[config.mk]
export PLATFORM = ihp-sg13g2
export DESIGN_NAME = control_unit
export DESIGN_NICKNAME = d
export VERILOG_FILES = /design/src/rtl/cu_pkg.sv /design/src/rtl/control_unit_alu_dec.sv /design/src/rtl/control_unit.sv
export SDC_FILE = /design/constraint.sdc
export NUM_CORES = 1
export LEC_CHECK = 0
export BUFFER_PORTS_ARGS = -buffer_cell sg13g2_buf_4
export CAP_MARGIN = 20
export CORE_AREA = 25 25 88 91
export DETAILED_ROUTE_END_ITERATION = 7
export DIE_AREA = 0 0 113 116
export PLACE_DENSITY = 0.3
export SYNTH_ARGS = -nofsm -noshare
export SYNTH_HDL_FRONTEND = slang
export SYNTH_SLANG_ARGS = --single-unit
[constraint.sdc]
create_clock -name clk -period 0.8 [get_ports clk]
set_input_delay 0.08 -clock clk [delete_from_list [all_inputs] [get_ports clk]]
set_output_delay 0.08 -clock clk [all_outputs]
set_load 0.005 [all_outputs]
[src/rtl/cu_pkg.sv]
// Shared encodings for the RV32I single-cycle control unit.
// Opcodes, ALU/immediate selects and the main-decode bundle.
package cu_pkg;

    // Major opcodes, instr[6:0]
    localparam logic [6:0] OP_LW  = 7'b0000011;
    localparam logic [6:0] OP_SW  = 7'b0100011;
    localparam logic [6:0] OP_R   = 7'b0110011;
    localparam logic [6:0] OP_I   = 7'b0010011;
    localparam logic [6:0] OP_BEQ = 7'b1100011;
    localparam logic [6:0] OP_JAL = 7'b1101111;

    // funct3 values that matter to the ALU decoder
    localparam logic [2:0] F3_ADDSUB = 3'b000;
    localparam logic [2:0] F3_SLT    = 3'b010;
    localparam logic [2:0] F3_OR     = 3'b110;
    localparam logic [2:0] F3_AND    = 3'b111;

    // Class of ALU operation requested by the main decoder
    typedef enum logic [1:0] {
        ALUOP_ADD   = 2'b00,
        ALUOP_SUB   = 2'b01,
        ALUOP_FUNCT = 2'b10,
        ALUOP_RSVD  = 2'b11
    } aluop_e;

    // ALUControl encodings
    localparam logic [2:0] ALU_ADD = 3'b000;
    localparam logic [2:0] ALU_SUB = 3'b001;
    localparam logic [2:0] ALU_AND = 3'b010;
    localparam logic [2:0] ALU_OR  = 3'b011;
    localparam logic [2:0] ALU_SLT = 3'b101;

    // ImmSrc encodings
    localparam logic [1:0] IMM_I = 2'b00;
    localparam logic [1:0] IMM_S = 2'b01;
    localparam logic [1:0] IMM_B = 2'b10;
    localparam logic [1:0] IMM_J = 2'b11;

    // Main decoder output bundle
    typedef struct packed {
        logic       regwrite;
        logic [1:0] immsrc;
        logic       alusrc;
        logic       memwrite;
        logic       resultsrc;
        logic       branch;
        logic       jump;
        aluop_e     aluop;
    } main_ctrl_t;

    localparam main_ctrl_t MAIN_NOP = '{
        regwrite:  1'b0,
        immsrc:    IMM_I,
        alusrc:    1'b0,
        memwrite:  1'b0,
        resultsrc: 1'b0,
        branch:    1'b0,
        jump:      1'b0,
        aluop:     ALUOP_ADD
    };

    function automatic logic is_legal(
        input logic [6:0] op
    );
        return (op == OP_LW)  ||
               (op == OP_SW)  ||
               (op == OP_R)   ||
               (op == OP_I)   ||
               (op == OP_BEQ) ||
               (op == OP_JAL);
    endfunction

    // Unsupported opcodes fall through to the all-zero bundle.
    function automatic main_ctrl_t main_decode(
        input logic [6:0] op
    );
        main_ctrl_t c;
        c = MAIN_NOP;
        unique case (1'b1)
            (op == OP_LW): begin
                c.regwrite  = 1'b1;
                c.immsrc    = IMM_I;
                c.alusrc    = 1'b1;
                c.resultsrc = 1'b1;
                c.aluop     = ALUOP_ADD;
            end
            (op == OP_SW): begin
                c.immsrc   = IMM_S;
                c.alusrc   = 1'b1;
                c.memwrite = 1'b1;
                c.aluop    = ALUOP_ADD;
            end
            (op == OP_R): begin
                c.regwrite = 1'b1;
                c.aluop    = ALUOP_FUNCT;
            end
            (op == OP_I): begin
                c.regwrite = 1'b1;
                c.alusrc   = 1'b1;
                c.aluop    = ALUOP_FUNCT;
            end
            (op == OP_BEQ): begin
                c.immsrc = IMM_B;
                c.branch = 1'b1;
                c.aluop  = ALUOP_SUB;
            end
            (op == OP_JAL): begin
                // No link path: result mux is only ALU/mem.
                c.immsrc = IMM_J;
                c.jump   = 1'b1;
                c.aluop  = ALUOP_ADD;
            end
            default: c = MAIN_NOP;
        endcase
        return c;
    endfunction

endpackage

[src/rtl/control_unit_alu_dec.sv]
// ALU decoder: ALUopcode/funct3/opcode[5]/funct7[5] -> ALUControl.
// Ports: aluop, funct3, opcode_5, funct7_5 in; alu_control out.
module alu_dec
    import cu_pkg::*;
(
    input  aluop_e     aluop,
    input  logic [2:0] funct3,
    input  logic       opcode_5,
    input  logic       funct7_5,
    output logic [2:0] alu_control
);

    logic [2:0] funct_ctrl;

    // Subtract only for R-type with funct7[5]; addi
    // carries immediate bits in funct7 and must add.
    always_comb begin
        funct_ctrl = ALU_ADD;
        unique case (1'b1)
            (funct3 == F3_ADDSUB):
                funct_ctrl = (opcode_5 & funct7_5) ?
                             ALU_SUB : ALU_ADD;
            (funct3 == F3_SLT):
                funct_ctrl = ALU_SLT;
            (funct3 == F3_OR):
                funct_ctrl = ALU_OR;
            (funct3 == F3_AND):
                funct_ctrl = ALU_AND;
            default:
                funct_ctrl = ALU_ADD;
        endcase
    end

    always_comb begin
        alu_control = ALU_ADD;
        unique case (aluop)
            ALUOP_ADD:   alu_control = ALU_ADD;
            ALUOP_SUB:   alu_control = ALU_SUB;
            ALUOP_FUNCT: alu_control = funct_ctrl;
            ALUOP_RSVD:  alu_control = ALU_ADD;
        endcase
    end

endmodule

[src/rtl/control_unit.sv]
// Main + ALU decoder for the single-cycle RV32I datapath, with a
// sticky illegal-opcode flag. Optional macro: CU_PIPE_OUT_EN.
// Ports:
//   clk, reset (sync, active-high)
//   opcode[6:0], funct7[6:0], funct3[2:0], zero
//   PCSrc, ResultSrc, MemWrite, ALUSrc, RegWrite,
//   ALUControl[2:0], ImmSrc[1:0], illegal
// CU_PIPE_OUT_EN defined: decode outputs registered (1-cycle
// latency, cleared by reset). Undefined: outputs combinational.
module control_unit
    import cu_pkg::*;
(
    input  logic       clk,
    input  logic       reset,
    input  logic [6:0] opcode,
    input  logic [6:0] funct7,
    input  logic [2:0] funct3,
    input  logic       zero,
    output logic       PCSrc,
    output logic       ResultSrc,
    output logic       MemWrite,
    output logic       ALUSrc,
    output logic       RegWrite,
    output logic [2:0] ALUControl,
    output logic [1:0] ImmSrc,
    output logic       illegal
);

    main_ctrl_t mc;
    aluop_e     ALUopcode;
    logic       opcode_5;
    logic       funct7_5;
    logic       legal;
    logic       pcsrc_d;
    logic [2:0] alu_ctrl_d;
    logic       unused_f7;

    always_comb begin
        mc    = main_decode(opcode);
        legal = is_legal(opcode);
    end

    assign ALUopcode = mc.aluop;
    assign opcode_5  = opcode[5];
    assign funct7_5  = funct7[5];
    assign unused_f7 = ^{funct7[6], funct7[4:0]};

    alu_dec u_alu_dec (
        .aluop       (ALUopcode),
        .funct3      (funct3),
        .opcode_5    (opcode_5),
        .funct7_5    (funct7_5),
        .alu_control (alu_ctrl_d)
    );

    // funct3 ignored: every branch opcode acts as beq.
    assign pcsrc_d = (mc.branch & zero) | mc.jump;

    // Reset has priority over a simultaneous bad opcode.
    always_ff @(posedge clk) begin
        if (reset) begin
            illegal <= 1'b0;
        end else if (!legal) begin
            illegal <= 1'b1;
        end
    end

`ifdef CU_PIPE_OUT_EN

    always_ff @(posedge clk) begin
        if (reset) begin
            PCSrc      <= 1'b0;
            ResultSrc  <= 1'b0;
            MemWrite   <= 1'b0;
            ALUSrc     <= 1'b0;
            RegWrite   <= 1'b0;
            ALUControl <= ALU_ADD;
            ImmSrc     <= IMM_I;
        end else begin
            PCSrc      <= pcsrc_d;
            ResultSrc  <= mc.resultsrc;
            MemWrite   <= mc.memwrite;
            ALUSrc     <= mc.alusrc;
            RegWrite   <= mc.regwrite;
            ALUControl <= alu_ctrl_d;
            ImmSrc     <= mc.immsrc;
        end
    end

`else

    // State-changing strobes are masked during reset;
    // the mux selects keep decoding so the datapath settles.
    assign PCSrc      = pcsrc_d & ~reset;
    assign MemWrite   = mc.memwrite & ~reset;
    assign RegWrite   = mc.regwrite & ~reset;
    assign ResultSrc  = mc.resultsrc;
    assign ALUSrc     = mc.alusrc;
    assign ALUControl = alu_ctrl_d;
    assign ImmSrc     = mc.immsrc;

`endif

endmodule

* After elaboration in Yosys (flattened, before gate mapping)
Cells that the tools add are included.
Word-level totals: input port bits 20, bits in latches 0, memory bits (writable) 0, memory bits (read-only) 0, memories kept 0, output and inout port bits 11, register bits 1, word-level logic and storage cells 42
Operators by class: equality and inequality tests 12, shift operators 0, multipliers 0, reductions and logical operators 11, magnitude comparators 0, bitwise gates (word level) 7, add/subtract/negate cells 0, muxes and demuxes 11, divide/modulo/power cells 0
Operators with widths (number):
- 7-bit by 6-bit == test with 1-bit output, second input constant | 2
- 7-bit == test, second input constant | 2
- 3-bit case mux with 4 select lines | 1
- 3-bit case mux with 3 select lines | 1
- 7-bit by 2-bit == test with 1-bit output, second input constant | 1
- 7-bit by 5-bit == test with 1-bit output, second input constant | 1
- 1-bit 2-to-1 mux | 7
- 3-bit == test, second input constant | 2
- 2-bit case mux with 3 select lines | 1
- 3-bit OR reduction | 2
- 1-bit AND | 5
- 1-bit logical OR | 5
- 2-bit == test, second input constant | 2
- 2-bit case mux with 2 select lines | 1
- 2-bit OR reduction | 2
- 3-bit by 2-bit == test with 1-bit output, second input constant | 1
- 3-bit logical NOT | 1
- 2-bit by 1-bit == test with 1-bit output, second input constant | 1
- 2-bit logical NOT | 1
- 1-bit inverter | 1
- 1-bit OR | 1

* Logic depth before layout (Yosys ltp)
Gate-level depths: netlist (run 1).
word-level depth 6, depth in mapped cells 5, depth with buffers taken out 4

* By module
A second synthesis (run 1) with hierarchy kept.
Unflattened totals: cells, all modules 36, area, all modules 381.0 um2
Modules (own cells, without submodules):
- control_unit | cells an instance 27, seq. area each 49.0 um2, times used 1, area an instance 293.9 um2
- alu_dec | cells an instance 9, seq. area each 0.0 um2, times used 1, area an instance 87.1 um2

* Worst setup path before layout (run 1)
No wires, ideal clock.
path kind input port to output port, from in opcode[0], to out ALUControl[2], data required time 0.720 ns, arrival 0.520 ns, setup slack 0.200 ns, path buffers 1, stages on the path 5, cells stage by stage nand2_1 -> nand2b_1 -> or2_1 -> buf_4 -> nor4_2
Between the ends: word-level cells in the longest chain between the ends 6, elaborated cells between the ends (all ways) 11, classes of those cells eq/ne (6); mux (2); reduce/logical (3)
Ends and longest elaborated chain:
- start, declared | RTL line control_unit.sv:15 | input logic [6:0] opcode,
- 7-bit by 6-bit == test with 1-bit output / 7-bit by 5-bit == test with 1-bit output (equally long branches) | RTL line cu_pkg.sv:94, cu_pkg.sv:98
- 2-bit OR reduction (no line)
- 2-bit case mux with 2 select lines * | RTL line cu_pkg.sv:80 | unique case (1'b1)
- 2-bit == test / 2-bit logical NOT (equally long branches) | RTL line control_unit_alu_dec.sv:36 | unique case (aluop)
- 2-bit OR reduction (no line)
- 3-bit case mux with 3 select lines * | RTL line control_unit_alu_dec.sv:36
- end, declared | RTL line control_unit.sv:24 | output logic [2:0] ALUControl,
Every way passes the cells marked *; elsewhere a longest branch is shown, timed or not.

* Worst setup path after layout (run 1)
from in opcode[1], to out ALUSrc
Between the ends: word-level cells in the longest chain between the ends 3, elaborated cells between the ends (all ways) 5, classes of those cells eq/ne (3); mux (1); reduce/logical (1)
Ends and longest elaborated chain:
- 7-bit by 2-bit == test with 1-bit output, or another cell as far along | RTL line cu_pkg.sv:81 | (op == OP_LW): begin
- 3-bit OR reduction (no line) *
- 1-bit 2-to-1 mux * | RTL line cu_pkg.sv:80
- end, declared | RTL line control_unit.sv:22 | output logic ALUSrc,
Marked as above.

==> results.txt, run 1 <==
syn_area_per_cell: 10.8 um2
share of post-route cells with drive strength above 1: 0.487
Leak: 196 nW
Initial DRT Pass Iterations: 3
WL/cell: 24.1 um
setup violators final: 0
CP required: 0.72 ns
Hold-fix buffers, CTS: 0
Comb power frac: 0.637
max-fanout violation count: 0
Comb power: 0.000124 W
CTS clk-pin slew, worst paths: 0 ns
Post-Syn Area: 390 um2
PD cells: 199 nW/um2
Reg power frac: 0.362
outcome: finished, final reports clean
Crit Path Max Fanout: 6
drt drc: 0
Final period util: 0.995
gpl congestion: 0.527
Seq group: 0.0000706 W
hold slack final: 0.223 ns
final max-slew violation count: 0
commonest non-fill, non-tap cells in the layout: buf_4 (19), buf_1 (16), nor3_1 (4), buf_8 (3)
Switching Power: 0.0000448 W
row count: 17
crit start category: input pin
initial drt markers: 28
Die Width: 113 um
Detail Route Antenna Nets: 0
FF+latch count, synth: 1
DR vias: 353
Setup TNS: 0 ns
worst slew pin tran: 0.149 ns
largest power group: combinational cells
Metal2 WL: 873 um
core area: 4010 um2
worst-case clock skew: 0 ns
number of diodes: 0
critical path class: in -> out
vias in the first global route: 413
DR WL Metal3: 957 um
first-pass GRT wire length: 2790 um
GRT Total Usage: 0.0186
Yosys cell types: 21
sw frac: 0.230
hold path depth: 2
most common cell after layout, fill and taps aside: buf_4
filler instances: 299
Hold Fails Final Rpt: 0
Worst Hold Class: in -> reg
Clk Latency, worst-skew pair: 0 ns
DIE AREA: 13100 um2
Synth warnings: 1
crit path time final: 0.796 ns
Initial Util: 0.0973
Biggest register: illegal
Worst R2R Setup Slack: 0.40 ns
hpwl dp: 1570 um
reg2reg end: illegal
Max Cap Viol: 0
tap cells: 0
total gr overflow: 0
Mapped Nets: 56
IO buf count: 24
Seq/Total Area, Yosys: 0.126
nets@finish: 98
top sig layer: Metal3
Syn Inst Count: 36
die span in y: 116 um
slew margin rel.: 0.941
Top Registers: illegal (1)
min-delay src: reset
area post-placement: 789 um2
R2R Path Start: illegal
Metal4 Wirelength: 0 um
final worst slack: 0.00368 ns
fin area: 980 um2
synthesis-to-layout area growth: 151%
boundary pin count: 31
largest net degree at the start of global routing: 9
RSZ-0062 raised after global routing: yes
post-place setup slack: -0.0549 ns
Post-Route WL: 1830 um
initial antenna violation count: 0
Max Clk Rate: 1260 MHz
worst path arrival time: 0.72 ns
DR vias/cell: 4.64
Worst setup EP type: primary output
Worst VDD drop: 1.43 mV
Int Power: 0.000150 W
cell depth of the worst flop-to-flop path: 2
WHS Endpoint: illegal
max FFs per register: 1
==> cell families (layout without fill, tap and decap cells) <==
logic type,after synthesis,after routing,synth area share
compound gates,8,8,0.200
buf+inv,2,42,0.0512
flops,1,1,0.126
other cells,1,1,0.0186
simple gates,24,24,0.605
==> routing by layer <==
metal | GRT usage | up-vias
Metal4 | 0 | 0
Metal3 | 0.0330 | 0
Metal1 | - | 210
Metal2 | 0.0418 | 143
Metal5 | 0 | -
==> layout make-up <==
type                            instances  area (um2)  share of cell area
Timing Repair Buffer                   41         562               0.574
Multi-Input combinational cell         32         356               0.363
Sequential cell                         1        49.0              0.0500
Tie cell                                1        7.26             0.00741
Inverter                                1        5.44             0.00556
==> cell usage after synthesis <==
| cell type | number | area, um2 |
|---|---|---|
| inv_1 | 1 | 5.44 |
| a21oi_1 | 4 | 36.3 |
| nand2b_1 | 2 | 18.1 |
| a21o_1 | 1 | 12.7 |
| nor4_2 | 1 | 21.8 |
| nor2_1 | 2 | 14.5 |
| a22oi_1 | 1 | 10.8 |
| dfrbpq_1 | 1 | 49.0 |
| o21ai_1 | 2 | 18.1 |
| nand3_1 | 1 | 9.07 |
| and3_1 | 1 | 12.7 |
| nor2b_1 | 1 | 9.07 |
| tiehi | 1 | 7.26 |
| nor3_1 | 6 | 54.4 |
| nor2b_2 | 1 | 12.7 |
| nand4_1 | 1 | 10.9 |
| or2_1 | 2 | 18.1 |
| nor2_2 | 1 | 10.9 |
| nand2_1 | 4 | 29.0 |
| and4_1 | 1 | 14.5 |
| buf_4 | 1 | 14.5 |
==> worst max-delay path, stage by stage <==
cell and delay [ns]:
buf_16 0.05, nand2_2 0.04, nand2b_1 0.10, or2_2 0.19
buf_1 0.09, a21oi_1 0.07, buf_4 0.10
==> power by group through the flow <==
stage	Clock, W	Sequential, W	Combinational [W]
after CTS	0	0.0000705	0.000119
after floorplan	0	0.0000703	0.0000244
after global placement	0	0.0000705	0.0000921
after global routing	0	0.0000709	0.000135
after detailed placement	0	0.0000705	0.0000918
==> how the worst max path moves through the flow <==
| stage | startpoint | endpoint | slack, ns | depth (start not counted) |
|---|---|---|---|---|
| after floorplan | opcode[0] | ALUControl[2] | 0.20 | 5 |
| after global placement | opcode[0] | ALUControl[2] | -0.06 | 6 |
| after global routing | opcode[2] | ALUControl[2] | -0.07 | 6 |
| final | opcode[1] | ALUSrc | 0.004 | 7 |
| after detailed placement | opcode[0] | ALUControl[2] | -0.05 | 6 |
| after CTS | opcode[1] | ALUControl[2] | -0.01 | 6 |
==> through the flow <==
step | power, W | utilization | instances
3_5_place_dp | 0.000162 | 0.197 | 68
3_3_place_gp | 0.000163 | 0.197 | 68
4_1_cts | 0.000190 | 0.236 | 78
5_1_grt | 0.000206 | 0.244 | 76
6_report | 0.000195 | 0.244 | 76
2_1_floorplan | 0.0000947 | - | 36
==> what timing repair did <==
| item | 4_1_cts | 5_1_grt |
|---|---|---|
| setup buffers | 10 | 2 |
| endpoints found under the hold margin | 0 | 0 |
| pin swaps | 5 | 8 |
| resized for setup | 8 | 9 |
| endpoints found under the setup margin | 7 | 10 |
No activity file was read; power rests on OpenSTA's default activity.
==> run 2, diff against run 1 <==
--- a/config.mk
+++ b/config.mk
@@ -10,7 +10,6 @@
 export CORE_AREA = 25 25 88 91
 export DETAILED_ROUTE_END_ITERATION = 7
 export DIE_AREA = 0 0 113 116
-export PLACE_DENSITY = 0.3
 export SYNTH_ARGS = -nofsm -noshare
 export SYNTH_HDL_FRONTEND = slang
 export SYNTH_SLANG_ARGS = --single-unit
==> results.txt, run 2 (same netlist as run 1, synthesis figures left out) <==
PD cells: 201 nW/um2
Int Power: 0.000160 W
WL/cell: 25.5 um
commonest non-fill, non-tap cells in the layout: buf_4 (17), buf_1 (15), nor3_1 (5), buf_8 (5)
Worst setup EP type: primary output
cell depth of the worst flop-to-flop path: 2
worst slew pin tran: 0.143 ns
Switching Power: 0.0000453 W
tap cells: 0
Max Cap Viol: 0
slew margin rel.: 0.943
Crit Path Max Fanout: 6
Critical path buffers and inverters: 2
filler instances: 283
RSZ-0062 raised after global routing: yes
vias in the first global route: 389
Final period util: 0.999
reg2reg end: illegal
Comb power frac: 0.657
R2R Path Start: illegal
Clk Latency, worst-skew pair: 0 ns
Leak: 197 nW
max FFs per register: 1
setup violators final: 0
Multi-input gate area: 341 um2
hold slack final: 0.234 ns
max-fanout violation count: 0
outcome: finished, final reports clean
final max-slew violation count: 0
worst-case clock skew: 0 ns
IO buf count: 24
total gr overflow: 0
Worst Hold Class: in -> reg
Post-Route WL: 1940 um
core area: 4010 um2
Hold Fails Final Rpt: 0
Initial DRT Pass Iterations: 4
drt drc: 0
slowest stage cell on the critical path: or2_2
Worst R2R Setup Slack: 0.38 ns
synthesis-to-layout area growth: 162%
die span in y: 116 um
nets@finish: 98
largest power group: combinational cells
Seq group: 0.0000703 W
boundary pin count: 31
Biggest register: illegal
crit path cell chain: buf_8 > nand2_2 > nand2b_1 > or2_2 > nor4_2 > buf_4
min-delay src: reset
crit start category: input pin
DIE AREA: 13100 um2
row count: 17
post-place setup slack: -0.0246 ns
Reg power frac: 0.343
initial drt markers: 34
Max Clk Rate: 1250 MHz
CP required: 0.72 ns
gpl congestion: 0.461
register area: 49.0 um2
number of diodes: 0
crit path time final: 0.799 ns
GRT Total Usage: 0.0194
WHS Endpoint: illegal
Initial Util: 0.0973
hold path depth: 2
first-pass GRT wire length: 2790 um
CP peak stage delay: 0.18 ns
most common cell after layout, fill and taps aside: buf_4
Top Registers: illegal (1)
worst path arrival time: 0.72 ns
sw frac: 0.221
DR vias/cell: 5.36
final worst slack: 0.000603 ns
DR vias: 407
hpwl dp: 1630 um
share of post-route cells with drive strength above 1: 0.461
total power draw: 0.000205 W
Detail Route Antenna Nets: 0
Worst VDD drop: 1.87 mV
initial antenna violation count: 0
largest net degree at the start of global routing: 9
Die Width: 113 um
Comb power: 0.000135 W
CTS clk-pin slew, worst paths: 0 ns
critical path class: in -> out
crit-path leading delay family: simple AND/OR/NAND/NOR gates
[run 2: routing by layer]
metal	track usage	vias to the layer above	routed length, um
Metal4	0	0	23
Metal1	-	210	-
Metal2	0.0643	187	1400
Metal5	0	-	0
Metal3	0.0182	10	513
[run 2: how the worst max path moves through the flow]
stage / start / endpoint / cells after the start
4_1_cts: opcode[3] / ALUControl[2] / 6
3_3_place_gp: opcode[0] / ALUControl[2] / 6
3_5_place_dp: opcode[0] / ALUControl[2] / 6
6_report: opcode[1] / ALUControl[2] / 6
2_1_floorplan: opcode[0] / ALUControl[2] / 5
5_1_grt: opcode[1] / ALUControl[2] / 6
[run 2: what timing repair did]
item                                    4_1_cts  5_1_grt
resized for setup                             4       15
setup buffers                                 6        4
hold buffers                                  0        0
endpoints found under the setup margin        8        9
pin swaps                                     5        6
[run 2: cell type report]
| class | instances | area share |
|---|---|---|
| inverter | 1 | 0.00533 |
| multi-input combinational | 32 | 0.334 |
| tie | 1 | 0.00710 |
| timing repair buffer | 41 | 0.606 |
| sequential | 1 | 0.0480 |
[run 2: through the flow]
step	TNS, ns	area, um2	utilization	cells
2_1_floorplan	0	390	-	36
3_3_place_gp	-0.0455	782	0.195	67
3_5_place_dp	-0.105	782	0.195	67
4_1_cts	-0.0134	849	0.212	73
5_1_grt	-0.288	1020	0.255	76
6_report	0	1020	0.255	76
[run 2: power groups by stage]
stage          clock, W  sequential [W]  combinational, W
3_3_place_gp          0       0.0000704         0.0000876
4_1_cts               0       0.0000704          0.000101
5_1_grt               0       0.0000706          0.000145
3_5_place_dp          0       0.0000704         0.0000900
2_1_floorplan         0       0.0000703         0.0000244
